## config.mk

```make
export PLATFORM = ihp-sg13g2
export DESIGN_NAME = multi_zone_clock
export DESIGN_NICKNAME = d
export VERILOG_FILES = /design/src/rtl/mzc_pkg.sv /design/src/rtl/mzc_tick_gen.sv /design/src/rtl/multi_zone_clock.sv
export SDC_FILE = /design/constraint.sdc
export NUM_CORES = 1
export LEC_CHECK = 0
export BUFFER_PORTS_ARGS = -buffer_cell sg13g2_buf_2
export CAP_MARGIN = 15
export CELL_PAD_IN_SITES_DETAIL_PLACEMENT = 0
export CELL_PAD_IN_SITES_GLOBAL_PLACEMENT = 1
export CORE_MARGIN = 22
export CORE_UTILIZATION = 32
export CTS_CLUSTER_SIZE = 5
export DETAILED_ROUTE_END_ITERATION = 7
export PLACE_DENSITY = 0.62
export SLEW_MARGIN = 20
export SYNTH_ARGS = -nofsm -noshare
export SYNTH_HDL_FRONTEND = slang
export SYNTH_HIERARCHICAL = 1
export SYNTH_SLANG_ARGS = --single-unit
```

## constraint.sdc

```tcl
create_clock -name clk -period 5.6 [get_ports clk]
set_clock_uncertainty 0.1 [all_clocks]
set_input_delay 1.12 -clock clk [delete_from_list [all_inputs] [get_ports clk]]
set_output_delay 1.12 -clock clk [all_outputs]
set_load 0.02 [all_outputs]
```

## src/rtl/mzc_pkg.sv

```systemverilog
// Shared constants, types and the zone time function for the multi-zone world clock.
package mzc_pkg;

  localparam int MIN_PER_DAY = 1440;
  localparam int OFF_Q_MIN   = -48;
  localparam int OFF_Q_MAX   = 56;

  typedef logic signed [7:0] offset_q_t;

  typedef struct packed {
    logic [4:0] hh;
    logic [5:0] mm;
  } hhmm_t;

  typedef struct packed {
    hhmm_t      t;
    logic [1:0] shift;
  } zone_time_t;

  // 13 bits: the largest sum (23:59 + 14:00 + 1:00 DST = 2339 min) does not fit in 12.
  function automatic zone_time_t zone_time(input hhmm_t base, input offset_q_t off,
                                           input logic dst);
    logic signed [12:0] t;
    zone_time_t         r;
    t = $signed({8'd0, base.hh}) * 13'sd60 + $signed({7'd0, base.mm})
        + $signed({{5{off[7]}}, off}) * 13'sd15 + (dst ? 13'sd60 : 13'sd0);
    r.shift = 2'b00;
    if (t < 13'sd0) begin
      t       = t + $signed(13'(MIN_PER_DAY));
      r.shift = 2'b11;
    end else if (t >= $signed(13'(MIN_PER_DAY))) begin
      t       = t - $signed(13'(MIN_PER_DAY));
      r.shift = 2'b01;
    end
    r.t.hh = 5'(t / 13'sd60);
    r.t.mm = 6'(t % 13'sd60);
    return r;
  endfunction

endpackage

```

## src/rtl/mzc_tick_gen.sv

```systemverilog
// Seconds prescaler: counts 0..CLK_HZ-1 and flags the last count of each second.
module mzc_tick_gen #(
  parameter int CLK_HZ = 100
) (
  input  logic clk,
  input  logic reset,
  output logic sec_tick
);

  localparam int CW = (CLK_HZ > 1) ? $clog2(CLK_HZ) : 1;

  logic [CW-1:0] cnt;

  always_ff @(posedge clk) begin
    if (reset) begin
      cnt <= '0;
    end else if (cnt == CW'(CLK_HZ - 1)) begin
      cnt <= '0;
    end else begin
      cnt <= cnt + CW'(1);
    end
  end

  assign sec_tick = (cnt == CW'(CLK_HZ - 1));

endmodule

```

## src/rtl/multi_zone_clock.sv

```systemverilog
// N-zone 24h world clock: base HH:MM:SS, per-zone quarter-hour offsets, registered zone view.
// Build option MZC_DST_EN adds a per-zone DST bit toggled by dst_toggle (+60 min in zone math).
module multi_zone_clock
  import mzc_pkg::*;
#(
  parameter int CLK_HZ  = 100,
  parameter int N_ZONES = 4,
  parameter int ZONE_W  = $clog2(N_ZONES)
) (
  input  logic              clk,
  input  logic              reset,
  input  logic              hour_inc,
  input  logic              min_inc,
  input  logic              zone_next,
  input  logic              offset_up,
  input  logic              offset_down,
  input  logic              dst_toggle,
  output logic              sec_tick,
  output logic              day_rollover,
  output logic [4:0]        base_hh,
  output logic [5:0]        base_mm,
  output logic [5:0]        base_ss,
  output logic [ZONE_W-1:0] zone_sel,
  output logic [4:0]        zone_hh,
  output logic [5:0]        zone_mm,
  output logic [1:0]        zone_day_shift,
  output logic              zone_dst
);

  logic [5:0] btn, btn_prev, press;
  logic       manual_set, tick_take, sel_dst;
  offset_q_t  offset [N_ZONES];
  offset_q_t  sel_off;
  zone_time_t zt;

  mzc_tick_gen #(.CLK_HZ(CLK_HZ)) u_tick (
    .clk      (clk),
    .reset    (reset),
    .sec_tick (sec_tick)
  );

  // Bit order: 0 hour, 1 minute, 2 zone, 3 up, 4 down, 5 dst.
  assign btn   = {dst_toggle, offset_down, offset_up, zone_next, min_inc, hour_inc};
  assign press = btn & ~btn_prev;

  assign manual_set   = press[0] | press[1];
  assign tick_take    = sec_tick & ~manual_set;
  assign day_rollover = tick_take && base_hh == 5'd23 && base_mm == 6'd59 && base_ss == 6'd59;

  assign sel_off = offset[zone_sel];

`ifdef MZC_DST_EN
  logic [N_ZONES-1:0] dst_bits;
  assign sel_dst = dst_bits[zone_sel];

  always_ff @(posedge clk) begin
    if (reset) begin
      dst_bits <= '0;
    end else if (press[5]) begin
      dst_bits[zone_sel] <= ~dst_bits[zone_sel];
    end
  end
`else
  logic unused_dst;
  assign sel_dst    = 1'b0;
  assign unused_dst = press[5];
`endif

  assign zt = zone_time({base_hh, base_mm}, sel_off, sel_dst);

  // A manual set wins over the tick; the dropped second is simply lost.
  always_ff @(posedge clk) begin
    if (reset) begin
      base_hh <= '0;
      base_mm <= '0;
      base_ss <= '0;
    end else if (manual_set) begin
      if (press[0]) base_hh <= (base_hh == 5'd23) ? 5'd0 : base_hh + 5'd1;
      if (press[1]) begin
        base_mm <= (base_mm == 6'd59) ? 6'd0 : base_mm + 6'd1;
        base_ss <= '0;
      end
    end else if (tick_take) begin
      if (base_ss == 6'd59) begin
        base_ss <= '0;
        if (base_mm == 6'd59) begin
          base_mm <= '0;
          base_hh <= (base_hh == 5'd23) ? 5'd0 : base_hh + 5'd1;
        end else begin
          base_mm <= base_mm + 6'd1;
        end
      end else begin
        base_ss <= base_ss + 6'd1;
      end
    end
  end

  // Offset edits land on the zone selected before any same-cycle zone_next.
  always_ff @(posedge clk) begin
    if (reset) begin
      btn_prev <= btn;
      zone_sel <= '0;
      for (int i = 0; i < N_ZONES; i++) offset[i] <= '0;
    end else begin
      btn_prev <= btn;
      if (press[3] && !press[4] && sel_off < offset_q_t'(OFF_Q_MAX)) begin
        offset[zone_sel] <= sel_off + 8'sd1;
      end else if (press[4] && !press[3] && sel_off > offset_q_t'(OFF_Q_MIN)) begin
        offset[zone_sel] <= sel_off - 8'sd1;
      end
      if (press[2]) begin
        zone_sel <= (zone_sel == ZONE_W'(N_ZONES - 1)) ? '0 : zone_sel + ZONE_W'(1);
      end
    end
  end

  always_ff @(posedge clk) begin
    if (reset) begin
      zone_hh        <= '0;
      zone_mm        <= '0;
      zone_day_shift <= '0;
      zone_dst       <= 1'b0;
    end else begin
      zone_hh        <= zt.t.hh;
      zone_mm        <= zt.t.mm;
      zone_day_shift <= zt.shift;
      zone_dst       <= sel_dst;
    end
  end

endmodule
```

* Yosys cells after proc, flatten, opt, wreduce, memory -nomap -nowiden *
Memory sizes are Yosys's and may differ from the RTL's. A register that Yosys moved wholly into a read port is not among the register bits.
Index checks and enable logic that the tools add are counted.

word-level totals
  bits in registers = 44
  memory bits (writable) = 32
  bits of input ports = 8
  output and inout port bits = 35
  logic and storage cells = 94
  memories = 1

cells by class
  add/sub/neg operators = 11
  multipliers = 2
  div/mod/pow operators = 2
  order comparisons = 4
  eq/ne operators = 7
  multiplexer cells = 35
  bitwise logic cells = 6
  reduce and logical (&&, ||, !) cells = 17

memories
  memory  depth  bits a word  read ports  clocked after memory_dff  wr ports  RTL line                RTL
  offset  4      8            1           1                         4         multi_zone_clock.sv:32  offset_q_t offset [N_ZONES];

operators by type and width
  kind                                                                                   count
  6-bit 2-to-1 mux                                                                       9
  5-bit 2-to-1 mux                                                                       6
  13-bit 2-to-1 mux                                                                      2
  8-bit 2-to-1 mux                                                                       2
  13-bit by 12-bit adder with 13-bit output, second input constant                       1
  13-bit adder                                                                           1
  13-bit by 7-bit divider with 13-bit output, second input constant                      1
  13-bit by 12-bit greater-or-equal comparator with 1-bit output, second input constant  1
  13-bit by 1-bit less-than comparator with 1-bit output, second input constant          1
  13-bit by 7-bit remainder unit with 13-bit output, second input constant               1
  8-bit by 5-bit multiplier with 13-bit output, second input constant                    1
  13-bit by 12-bit subtractor with 13-bit output, second input constant                  1
  11-bit by 6-bit adder with 12-bit output                                               1
  6-bit by 1-bit adder with 6-bit output, second input constant                          2
  6-bit equality test, second input constant                                             2
  1-bit 2-to-1 mux                                                                       11
  2-bit 2-to-1 mux                                                                       5
  5-bit by 4-bit multiplier with 9-bit output, second input constant                     1
  8-bit by 2-bit adder with 8-bit output, second input constant                          1
  8-bit by 7-bit > comparator with 1-bit output, second input constant                   1
  8-bit by 7-bit less-than comparator with 1-bit output, second input constant           1
  8-bit OR reduction                                                                     1
  8-bit by 2-bit subtractor with 8-bit output, second input constant                     1
  7-bit by 1-bit adder with 7-bit output, second input constant                          1
  other kinds (18)                                                                       29

* Logic depth before layout (Yosys ltp) *
Gate-level depths: netlist (run 1).

  word-level depth = 12
  gate-level depth with buffers = 39
  gate-level depth less buffers = 27

* Modules after synthesis *
Netlist (run 1), hierarchy kept.

modules (own cells, without submodules)
  module            instances  cells each  area each (um^2)  seq. area each (um^2)
  multi_zone_clock  1          1056        13930.5           3478.2
  mzc_tick_gen      1          41          667.7             342.9

* Worst setup path after synthesis (run 1) *
Ideal clock, no wire load.

  path type = reg2reg
  from = reg base_mm[2]
  to = reg zone_mm[5]
  library setup time = 0.122 ns
  arrival time = 4.692 ns
  data required time = 5.378 ns
  setup slack = 0.686 ns
  stages on the path, launching flop included = 36
  path buffers = 9
  clock period less this slack = 4.914 ns
  path through = dfrbpq_1 -> buf_16 -> nand2b_2 -> a221oi_1 -> buf_4 -> or3_2 -> xnor2_1 -> xnor2_1 -> xor2_1 -> xor2_1 -> nand3_1 -> a221oi_1 -> buf_2 -> or4_1 -> buf_4 -> nand3_1 -> xnor2_1 -> or3_1 -> buf_4 -> a21o_1 -> nand3_1 -> a221oi_1 -> buf_2 -> or2_1 -> buf_2 -> a22oi_1 -> buf_4 -> nor4_1 -> a221oi_1 -> buf_4 -> mux2_2 -> o21ai_1 -> a221oi_1 -> o21ai_1 -> a21o_2 -> a21oi_2

between the ends
  cells in the longest elaborated chain, start to end = 6
  elaborated cells between the ends (all ways) = 9
  those cells by class = add/sub (4); div (1); order compare (2); mux (2)

RTL lines
  element                                                                                                                                  RTL line                      RTL
  from (decl)                                                                                                                              multi_zone_clock.sv:21        output logic [5:0] base_mm,
  from (signal assigned)                                                                                                                   multi_zone_clock.sv:80        base_mm <= (base_mm == 6'd59) ? 6'd0 : base_mm + 6'd1;
  from (signal assigned)                                                                                                                   multi_zone_clock.sv:90        base_mm <= base_mm + 6'd1;
  11-bit by 6-bit adder with 12-bit output (*)                                                                                             mzc_pkg.sv:25                 t = $signed({8'd0, base.hh}) * 13'sd60 + $signed({7'd0, base.mm})
  13-bit adder (*)                                                                                                                         mzc_pkg.sv:26                 + $signed({{5{off[7]}}, off}) * 13'sd15 + (dst ? 13'sd60 : 13'sd0);
  13-bit by 12-bit subtractor with 13-bit output / 13-bit by 12-bit greater-or-equal comparator with 1-bit output (equally long branches)  mzc_pkg.sv:32, mzc_pkg.sv:31
  13-bit 2-to-1 mux                                                                                                                        mzc_pkg.sv:31                 end else if (t >= $signed(13'(MIN_PER_DAY))) begin
  13-bit 2-to-1 mux (*)                                                                                                                    mzc_pkg.sv:28                 if (t < 13'sd0) begin
  13-bit by 7-bit remainder unit with 13-bit output (*)                                                                                    mzc_pkg.sv:36                 r.t.mm = 6'(t % 13'sd60);
  to (signal assigned)                                                                                                                     multi_zone_clock.sv:125       zone_mm <= zt.t.mm;
  to (decl)                                                                                                                                multi_zone_clock.sv:25        output logic [5:0] zone_mm,

Every way passes the cells marked *; elsewhere a longest branch is shown, timed or not.
A chain may end at the register's enable or synchronous reset.

* Final worst setup path (run 1) *
  from = reg base_hh[1]
  to = reg zone_mm[5]

between the ends
  cells in the longest elaborated chain, start to end = 7
  elaborated cells between the ends (all ways) = 10
  those cells by class = add/sub (4); mul (1); div (1); order compare (2); mux (2)

RTL lines
  element                                                                                                                                  RTL line                      RTL
  from (decl)                                                                                                                              multi_zone_clock.sv:20        output logic [4:0] base_hh,
  from (signal assigned)                                                                                                                   multi_zone_clock.sv:78        if (press[0]) base_hh <= (base_hh == 5'd23) ? 5'd0 : base_hh + 5'd1;
  from (signal assigned)                                                                                                                   multi_zone_clock.sv:88        base_hh <= (base_hh == 5'd23) ? 5'd0 : base_hh + 5'd1;
  5-bit by 4-bit multiplier with 9-bit output (*)                                                                                          mzc_pkg.sv:25
  11-bit by 6-bit adder with 12-bit output (*)                                                                                             mzc_pkg.sv:25
  13-bit adder (*)                                                                                                                         mzc_pkg.sv:26
  13-bit by 12-bit subtractor with 13-bit output / 13-bit by 12-bit greater-or-equal comparator with 1-bit output (equally long branches)  mzc_pkg.sv:32, mzc_pkg.sv:31
  13-bit 2-to-1 mux                                                                                                                        mzc_pkg.sv:31
  13-bit 2-to-1 mux (*)                                                                                                                    mzc_pkg.sv:28
  13-bit by 7-bit remainder unit with 13-bit output (*)                                                                                    mzc_pkg.sv:36

Marked as above.

==> run metrics, run 1 <==
max_cap viols=0; Mapped Cells=1,097; NetSw=0.5489 mW; global-route wire length before repair=48,800 um; P_int=1.463 mW; Iteration-0 DRC Markers=380; Max Used Layer=Metal4; via count=7,921; crit path kind=reg -> reg; synthesized area per cell=13.31 um^2; worst hold path class=reg -> reg; antenna cells=0; Die Footprint=0.06635 mm^2; Clk Latency, worst-skew pair=0.30 ns; FP Rows=56; TritonCTS clock tree=done; ys flop type=dfrbpq_1; Setup-failing EPs final=0; Ports=43; Metal4 wire length=292 um; leakage=1820 nW; drt total wl=30,010 um; flops & latches, synth=78; Pwr Density=119.6 mW/mm^2; routed wl Metal3=13,140 um; CP endpoint kind=flop; htree depth=4; final period utilization=94.03%; synth warn=4; synthesized area=0.01460 mm^2; CTS sink count=78; Via density=6.028; CP startpoint=base_hh[1]$_SDFFE_PP0P_; core area=0.04511 mm^2; Max FO, Critical Path=8; reg2reg start=base_hh[1]$_SDFFE_PP0P_; mux share of post-synthesis cell area=6.712%; fin cells=1,314; Final ANT Viol Nets=0; DRC violation count after routing=0; Peak Freq=0.1899 GHz; Startpoint Class=flop; vias in the first global route=8,086; Gate power share=29.5%; Initial Util=32.36%; most common cell after layout, fill and taps aside=buf_1; setup tns final=0 ns; largest cells by area after synthesis=dfrbpq_1, xnor2_1, nor2_1; Overflow after GRT=0; slew of the pin with the lowest slew margin=0.4377 ns; CTS buffer count=17; Synth cell types=47; status=finished with violations; share of layout cells above drive strength 1=10.96%; Reg clk slew, reported paths=0.03 ns; Sw Share=27.26%; biggest cell delay along the critical path=0.27 ns; Reg power frac=40.0%; Tap Count=0; largest family of logic cells by synthesized area=simple AND/OR/NAND/NOR gates; DRT Pass-1 Iters=4; Fillers=3,032; violated checks=fanout limit; Die H=257.6 um; total power=2.014 mW; post-synthesis simple-gate area fraction=33.58%; Area Growth Syn to Fin=15.30%; XOR/XNOR share of the synthesized area=9.744%; RD Place Congestion=0.4751; all-layer global routing usage=6.085%; CP dominant cell by count=buf_2; Relative slew margins=82.54%; hold path startpoint=offset[1][0]$_SDFFCE_PN0P_; most frequent cells in the layout=buf_1, nor2_1, nand2_1, o21ai_1, tiehi; DP Wirelength=24,030 um; Wirelength per Cell=22.84 um; Critical Path RT=5.66 ns; max-fanout violation count=1; Layout Nets=1,322; Root Buffer=buf_8; placed cells=1,245; VDD IR-drop max=3.033 mV; hold-fix buffers at CTS=0; Bufs on Longest Clock Path=2; wl on Metal2=16,570 um; sequential area share after synthesis=26.18%; largest area contributor in the netlist=dfrbpq_1; final-report max-slew violation count=0; post-synth top area share=26.18%; compound-cell area share of the yosys netlist=16.47%; initial antenna violation count=0; Worst path slowest cell=dfrbpq_1; PortBufs=40; CP Data Arrival Time=5.33 ns; largest net degree at the start of global routing=17; Period minus WS final=5.266 ns; Clk network pwr share=30.5%; die width=257.6 um; final hold violations=0
## critical path, delay by kind of cell (launching register included)
kind            cells  cell delay [ns]
compound gates     13             1.68
xor+xnor            1             0.10
buf+inv            11             1.26
flops               1             0.27
mux                 2             0.35
simple gates       11             1.36
## state kept, by name, indices dropped and copies added (netlist names), named ones only
| name | cells |
|---|---|
| offset | 32 |
| u_tick/cnt | 7 |
| base_mm | 6 |
| base_ss | 6 |
| zone_mm | 6 |
| base_hh | 5 |
| btn_prev | 5 |
| zone_hh | 5 |
| zone_day_shift | 2 |
| zone_sel | 2 |
## Yosys cell counts, types with 10 or more instances
cell type,number
nand3_1,40
inv_1,25
xnor2_1,69
a21oi_1,63
nor4_1,19
nor3_1,40
nor3_2,10
nand2b_1,28
and4_1,11
nor2_1,109
a22oi_1,12
and2_1,31
nand2_1,96
nor2b_1,43
or4_1,10
buf_2,25
or2_1,21
dfrbpq_1,78
a221oi_1,37
o21ai_1,86
buf_1,51
or3_1,11
xor2_1,29
mux2_1,35
nand4_1,22
buf_4,11
a21o_1,20
## routing by layer
| metal | vias up | global-route usage, % |
|---|---|---|
| Metal5 | - | 0 |
| Metal4 | 0 | 0 |
| Metal3 | 64 | 9.739 |
| Metal2 | 3581 | 15.18 |
| Metal1 | 4276 | - |
## power groups by stage
| stage | Clock (mW) | Sequential [mW] | Combinational [mW] |
|---|---|---|---|
| final | 0.615 | 0.805 | 0.594 |
| after global routing | 0.651 | 0.807 | 0.665 |
| after global placement | 0 | 0.812 | 0.570 |
| after detailed placement | 0 | 0.811 | 0.569 |
| after floorplan | 0 | 0.819 | 0.426 |
| after CTS | 0.632 | 0.805 | 0.573 |
## logic make-up (layout without fill, tap and decap cells)
logic type	after synthesis	in the layout
AO/OA/AOI/OAI	227	227
XOR/XNOR	98	98
buffers and inverters	119	260
flip-flops	78	78
multiplexers	45	45
other	3	79
AND/OR/NAND/NOR	527	527
## through the flow
step                instance area (um^2)  utilization, %  hold slack (ns)  worst slack, ns
finish                             16830           37.31           0.1900           0.3343
global placement                   15570           34.51           0.1796          0.07996
global route                       16830           37.31           0.2022         -0.02495
floorplan                          15150               -           0.1635           0.6863
detailed placement                 15570           34.51           0.1832          0.08497
CTS                                16330           36.19           0.1916          0.01735
## cell type report
type                       count  area (um^2)  share of cell area [%]
multi-input combinational    897         9783                   58.12
sequential                    78         3827                   22.73
timing repair buffer         214         1738                   10.33
clock buffer                  17        749.3                   4.452
tie                           79        573.4                   3.406
inverter                      27        150.6                  0.8947
clock inverter                 2        10.89                 0.06468
## worst paths after layout
path	cells past startpoint	slack (ns)	to
max	38	0.33	zone_mm[5]$_SDFF_PP0_
min	2	0.19	offset[1][0]$_SDFFCE_PN0P_
max reg2reg	38	0.33	zone_mm[5]$_SDFF_PP0_
min reg2reg	2	0.19	offset[1][0]$_SDFFCE_PN0P_
## timing repair
item | 4_1_cts | 5_1_grt
setup buffers | 0 | 50
resized for setup | 0 | 15
hold endpoints to repair | 0 | 0
endpoints found under the setup margin | 0 | 9
Power figures use the tool's default switching activity.
==> inputs of run 2 (changes only) <==
CTS_BUF_LIST = sg13g2_buf_4   (was unset)
==> run metrics, run 2 (synthesis gave the netlist of run 1 again) <==
Iteration-0 DRC Markers=406; PortBufs=40; setup tns final=0 ns; worst hold path class=reg -> reg; biggest regs=offset x32, u_tick/cnt x7; Overflow after GRT=0; RD Place Congestion=0.4751; post-layout util=36.25%; number of flip-flops in the largest register=32; CTS sink count=78; core area=0.04511 mm^2; drt total wl=30,170 um; vias in the first global route=8,077; Wirelength per Cell=22.90 um; Bufs on Longest Clock Path=2; Root Buffer=buf_4; CP endpoint kind=flop; most frequent cells in the layout=buf_1, nor2_1, nand2_1, o21ai_1, tiehi; Layout Nets=1,325; Worst path slowest cell=dfrbpq_1; Startpoint Class=flop; via count=7,963; DRT Pass-1 Iters=4; Setup-failing EPs final=0; final period utilization=94.17%; largest net degree at the start of global routing=17; CTS buffer count=17; max-fanout violation count=1; biggest cell delay along the critical path=0.28 ns; Pwr Density=100.4 mW/mm^2; Max FO, Critical Path=7; Relative slew margins=82.30%; leakage=1832 nW; DP Wirelength=24,030 um; Post-Place Worst Slack=0.08497 ns; antenna cells=0; die width=257.6 um; Reg clk slew, reported paths=0.05 ns; VDD IR-drop max=1.953 mV; Die Footprint=0.06635 mm^2; final-report max-slew violation count=0; Peak Freq=0.1896 GHz; DRC violation count after routing=0; Initial Util=32.36%; htree depth=4; Final ANT Viol Nets=0; share of layout cells above drive strength 1=11.01%; violated checks=fanout limit; status=finished with violations; CP dominant cell by count=buf_1; all-layer global routing usage=6.092%; setup ws final=0.3264 ns; FP Rows=56; Die H=257.6 um; crit path kind=reg -> reg; final hold violations=0; dpl cell area=0.01557 mm^2; CP Data Arrival Time=5.33 ns; Via density=6.046; initial antenna violation count=0; post-route cell area=0.01635 mm^2; global-route wire length before repair=48,830 um; Period minus WS final=5.274 ns; TritonCTS clock tree=done; Clk Latency, worst-skew pair=0.29 ns; Most flops, register=offset; max_cap viols=0; most common cell after layout, fill and taps aside=buf_1; Tap Count=0; slew of the pin with the lowest slew margin=0.4438 ns; Critical Path RT=5.66 ns; Area Growth Syn to Fin=12.01%; Ports=43
-- run 2: path summary, 6_finish.rpt --
path                                 to  depth (start not counted)  slack (ns)                       start
max reg2reg       zone_mm[5]$_SDFF_PP0_                         37        0.33     base_hh[1]$_SDFFE_PP0P_
min reg2reg  offset[1][0]$_SDFFCE_PN0P_                          2        0.19  offset[1][0]$_SDFFCE_PN0P_
max               zone_mm[5]$_SDFF_PP0_                         37        0.33     base_hh[1]$_SDFFE_PP0P_
min          offset[1][0]$_SDFFCE_PN0P_                          2        0.19  offset[1][0]$_SDFFCE_PN0P_
-- run 2: where the power goes --
| part | total (mW) | switching (mW) | internal, mW |
|---|---|---|---|
| combinational | 0.597 | 0.356 | 0.241 |
| sequential | 0.802 | 0.0103 | 0.791 |
| clock | 0.243 | 0.130 | 0.112 |
-- run 2: area by class of cell --
cell class | instances | area [um^2]
clock inverters | 2 | 10.89
tie cells | 79 | 573.4
repair buffers | 217 | 1755
multi-input cells | 897 | 9789
fillers | 3076 | 28760
inverters | 27 | 150.6
clock buffers | 17 | 246.8
flip-flops and latches | 78 | 3827
-- run 2: worst max-delay path, delay by kind of cell (launching register included) --
kind	cells	cell delay, ns
AND/OR/NAND/NOR	11	1.47
multiplexers	1	0.17
buffers and inverters	11	1.35
AO/OA/AOI/OAI	12	1.39
XOR/XNOR	2	0.35
flip-flops	1	0.28
-- run 2: metal layers --
layer | routed length [um] | track usage (%) | vias to the layer above
Metal3 | 13240 | 9.728 | 79
Metal5 | 0 | 0 | -
Metal4 | 346 | 0 | 0
Metal2 | 16580 | 15.23 | 3604
Metal1 | - | - | 4280
-- run 2: through the flow --
stage | hold WS [ns] | std cells | power [mW]
2_1_floorplan | 0.1635 | 1173 | 1.245
3_3_place_gp | 0.1796 | 1245 | 1.382
3_5_place_dp | 0.1832 | 1245 | 1.380
4_1_cts | 0.1959 | 1264 | 1.631
5_1_grt | 0.2073 | 1317 | 1.748
6_report | 0.1943 | 1317 | 1.642
-- run 2: what timing repair did --
item | CTS | global route
endpoints found under the hold margin | 0 | 0
hold buffers | 0 | 0
endpoints found under the setup margin | 0 | 9
gates resized for setup | 0 | 16
setup buffers | 0 | 53
==> inputs of run 3 (changes only) <==
ABC_AREA = 1   (was unset)
BUFFER_PORTS_ARGS = unset   (was -buffer_cell sg13g2_buf_2)
DONT_BUFFER_PORTS = 1   (was unset)
==> run metrics, run 3 <==
status=finished with violations; violated checks=fanout limit; final hold violations=0; WHS Path Cells=1; max-fanout violation count=1; VDD IR-drop max=2.319 mV; final-report max-slew violation count=0; die width=236.4 um; setup ws final=0.08331 ns; biggest regs=offset x32, u_tick/cnt x7; worst hold margin=0.1810 ns; Mapped Cells=998; synth warn=4; sequential area share after synthesis=32.26%; biggest cell delay along the critical path=0.23 ns; worst hold path class=reg -> reg; core area=0.03629 mm^2; Iteration-0 DRC Markers=251; Worst path slowest cell=dfrbpq_2; antenna cells=0; Bufs on Longest Clock Path=2; Period minus WS final=5.517 ns; global-route wire length before repair=35,210 um; ys flop type=dfrbpq_1; Clk Latency, worst-skew pair=0.30 ns; via count=6,191; Gate power share=38.3%; CP endpoint kind=flop; initial antenna violation count=0; Area Growth Syn to Fin=14.48%; Wirelength per Cell=18.35 um; Sw Share=31.21%; final period utilization=98.51%; largest net degree at the start of global routing=27; Worst R2R Path Depth=64; Die Footprint=0.05588 mm^2; flops & latches, synth=78; Via density=5.142; dpl cell area=0.01282 mm^2; Startpoint Class=flop; post-route cell area=0.01356 mm^2; RD Place Congestion=0.5017; PortBufs=0; Reg power frac=47.7%; CTS buffer count=17; total power=1.734 mW; Layout Nets=1,212; Root Buffer=buf_4; FP Rows=50; Multi-input gate area=0.007042 mm^2; post-synth top area share=32.26%; crit path kind=reg -> reg; TritonCTS clock tree=done; Fillers=2,504; Peak Freq=0.1813 GHz; fin cells=1,204; share of layout cells above drive strength 1=14.37%; CP Data Arrival Time=5.59 ns; CTS sink count=78; Tap Count=0; Critical Path RT=5.67 ns; Die H=236.4 um; Max FO, Critical Path=5; all-layer global routing usage=5.326%; max_cap viols=0; most common cell after layout, fill and taps aside=nand2_1; RSZ-0062 raised after global routing=yes; Reg clk slew, reported paths=0.05 ns; Most flops, register=offset; DRT Pass-1 Iters=4; most common cell in the netlist=nand2_1; DP Wirelength=17,890 um; largest cells by area after synthesis=dfrbpq_1, nand2_1, nand3_1; commonest cells in the netlist=nand2_1, inv_1, nor2_1; Relative slew margins=79.78%; Ports=43; Clk network pwr share=14.0%; Post-Place Worst Slack=-0.03266 ns; Final ANT Viol Nets=0; slew of the pin with the lowest slew margin=0.5069 ns; P_int=1.192 mW; DRC violation count after routing=0; largest area contributor in the netlist=dfrbpq_1; synthesized area=0.01184 mm^2; leakage=1441 nW; placed cells=1,150; htree depth=4; Initial Util=32.64%; hold-fix buffers at CTS=0; vias in the first global route=6,167; CP dominant cell by count=nand2_2; Synth cell types=35; Reg area=0.003830 mm^2; Overflow after GRT=0; NetSw=0.5414 mW; Pwr Density=127.9 mW/mm^2; drt total wl=22,090 um; Setup-failing EPs final=0; number of flip-flops in the largest register=32; most frequent cells in the layout=nand2_1, inv_1, buf_1, nor2_1; synthesized area per cell=11.87 um^2
[run 3: cell types whose count changed in the layout (fill, tap and decap cells not counted), sizes merged, moves of 27 or more]
| cell | delta |
|---|---|
| a221oi | -35 |
| nand3 | +44 |
| nand2 | +156 |
| mux2 | -36 |
| and2 | -27 |
| inv | +119 |
| buf | -86 |
[run 3: worst paths after layout]
check | startpoint | endpoint | slack, ns
min | u_tick/cnt[0]$_SDFF_PP0_ | u_tick/cnt[0]$_SDFF_PP0_ | 0.18
min reg2reg | u_tick/cnt[0]$_SDFF_PP0_ | u_tick/cnt[0]$_SDFF_PP0_ | 0.18
max reg2reg | base_hh[2]$_SDFFE_PP0P_ | zone_mm[5]$_SDFF_PP0_ | 0.08
max | base_hh[2]$_SDFFE_PP0P_ | zone_mm[5]$_SDFF_PP0_ | 0.08
[run 3: metal layers]
layer	vias to the layer above	GRT usage (%)	routed length [um]
Metal5	-	0	6
Metal4	2	0	257
Metal3	52	8.944	9911
Metal2	2602	12.76	11920
Metal1	3535	-	-
[run 3: kinds of logic after synthesis]
family,synth area share [%]
compound gates,11.06
mux,0.1532
xor+xnor,7.476
simple gates,39.23
other cells,0.1838
flops,32.26
buf+inv,9.635
[run 3: final cells by class]
type / instances / area share [%]
sequential: 78 / 28.25
timing repair buffer: 131 / 7.534
tie: 79 / 4.229
clock buffer: 17 / 1.820
clock inverter: 2 / 0.08029
inverter: 146 / 6.155
multi-input combinational: 751 / 51.93
[run 3: power by group through the flow]
| stage | clock, mW | combinational [mW] | sequential (mW) |
|---|---|---|---|
| final | 0.242 | 0.665 | 0.827 |
| after global routing | 0.268 | 0.752 | 0.830 |
| after CTS | 0.253 | 0.612 | 0.829 |
| after detailed placement | 0 | 0.607 | 0.839 |
| after global placement | 0 | 0.602 | 0.839 |
| after floorplan | 0 | 0.452 | 0.832 |
[run 3: metrics by stage]
stage | util [%] | setup TNS, ns
2_1_floorplan | - | 0
3_3_place_gp | 35.34 | 0
3_5_place_dp | 35.34 | -0.03485
4_1_cts | 36.11 | 0
5_1_grt | 37.36 | -2.800
6_report | 37.36 | 0
[run 3: what timing repair did]
item	CTS	global route
pin swaps	2	42
endpoints found under the setup margin	3	9
setup buffers	1	38
resized for setup	3	51
[run 3: critical path: cells and delay by family (launching register included)]
kind,cells,cell delay [ns]
AOI/OAI and AO/OA,1,0.11
xor gates and xnor gates,2,0.27
buffers and inverters,6,0.51
DFF,1,0.23
and+or+nand+nor,55,4.16
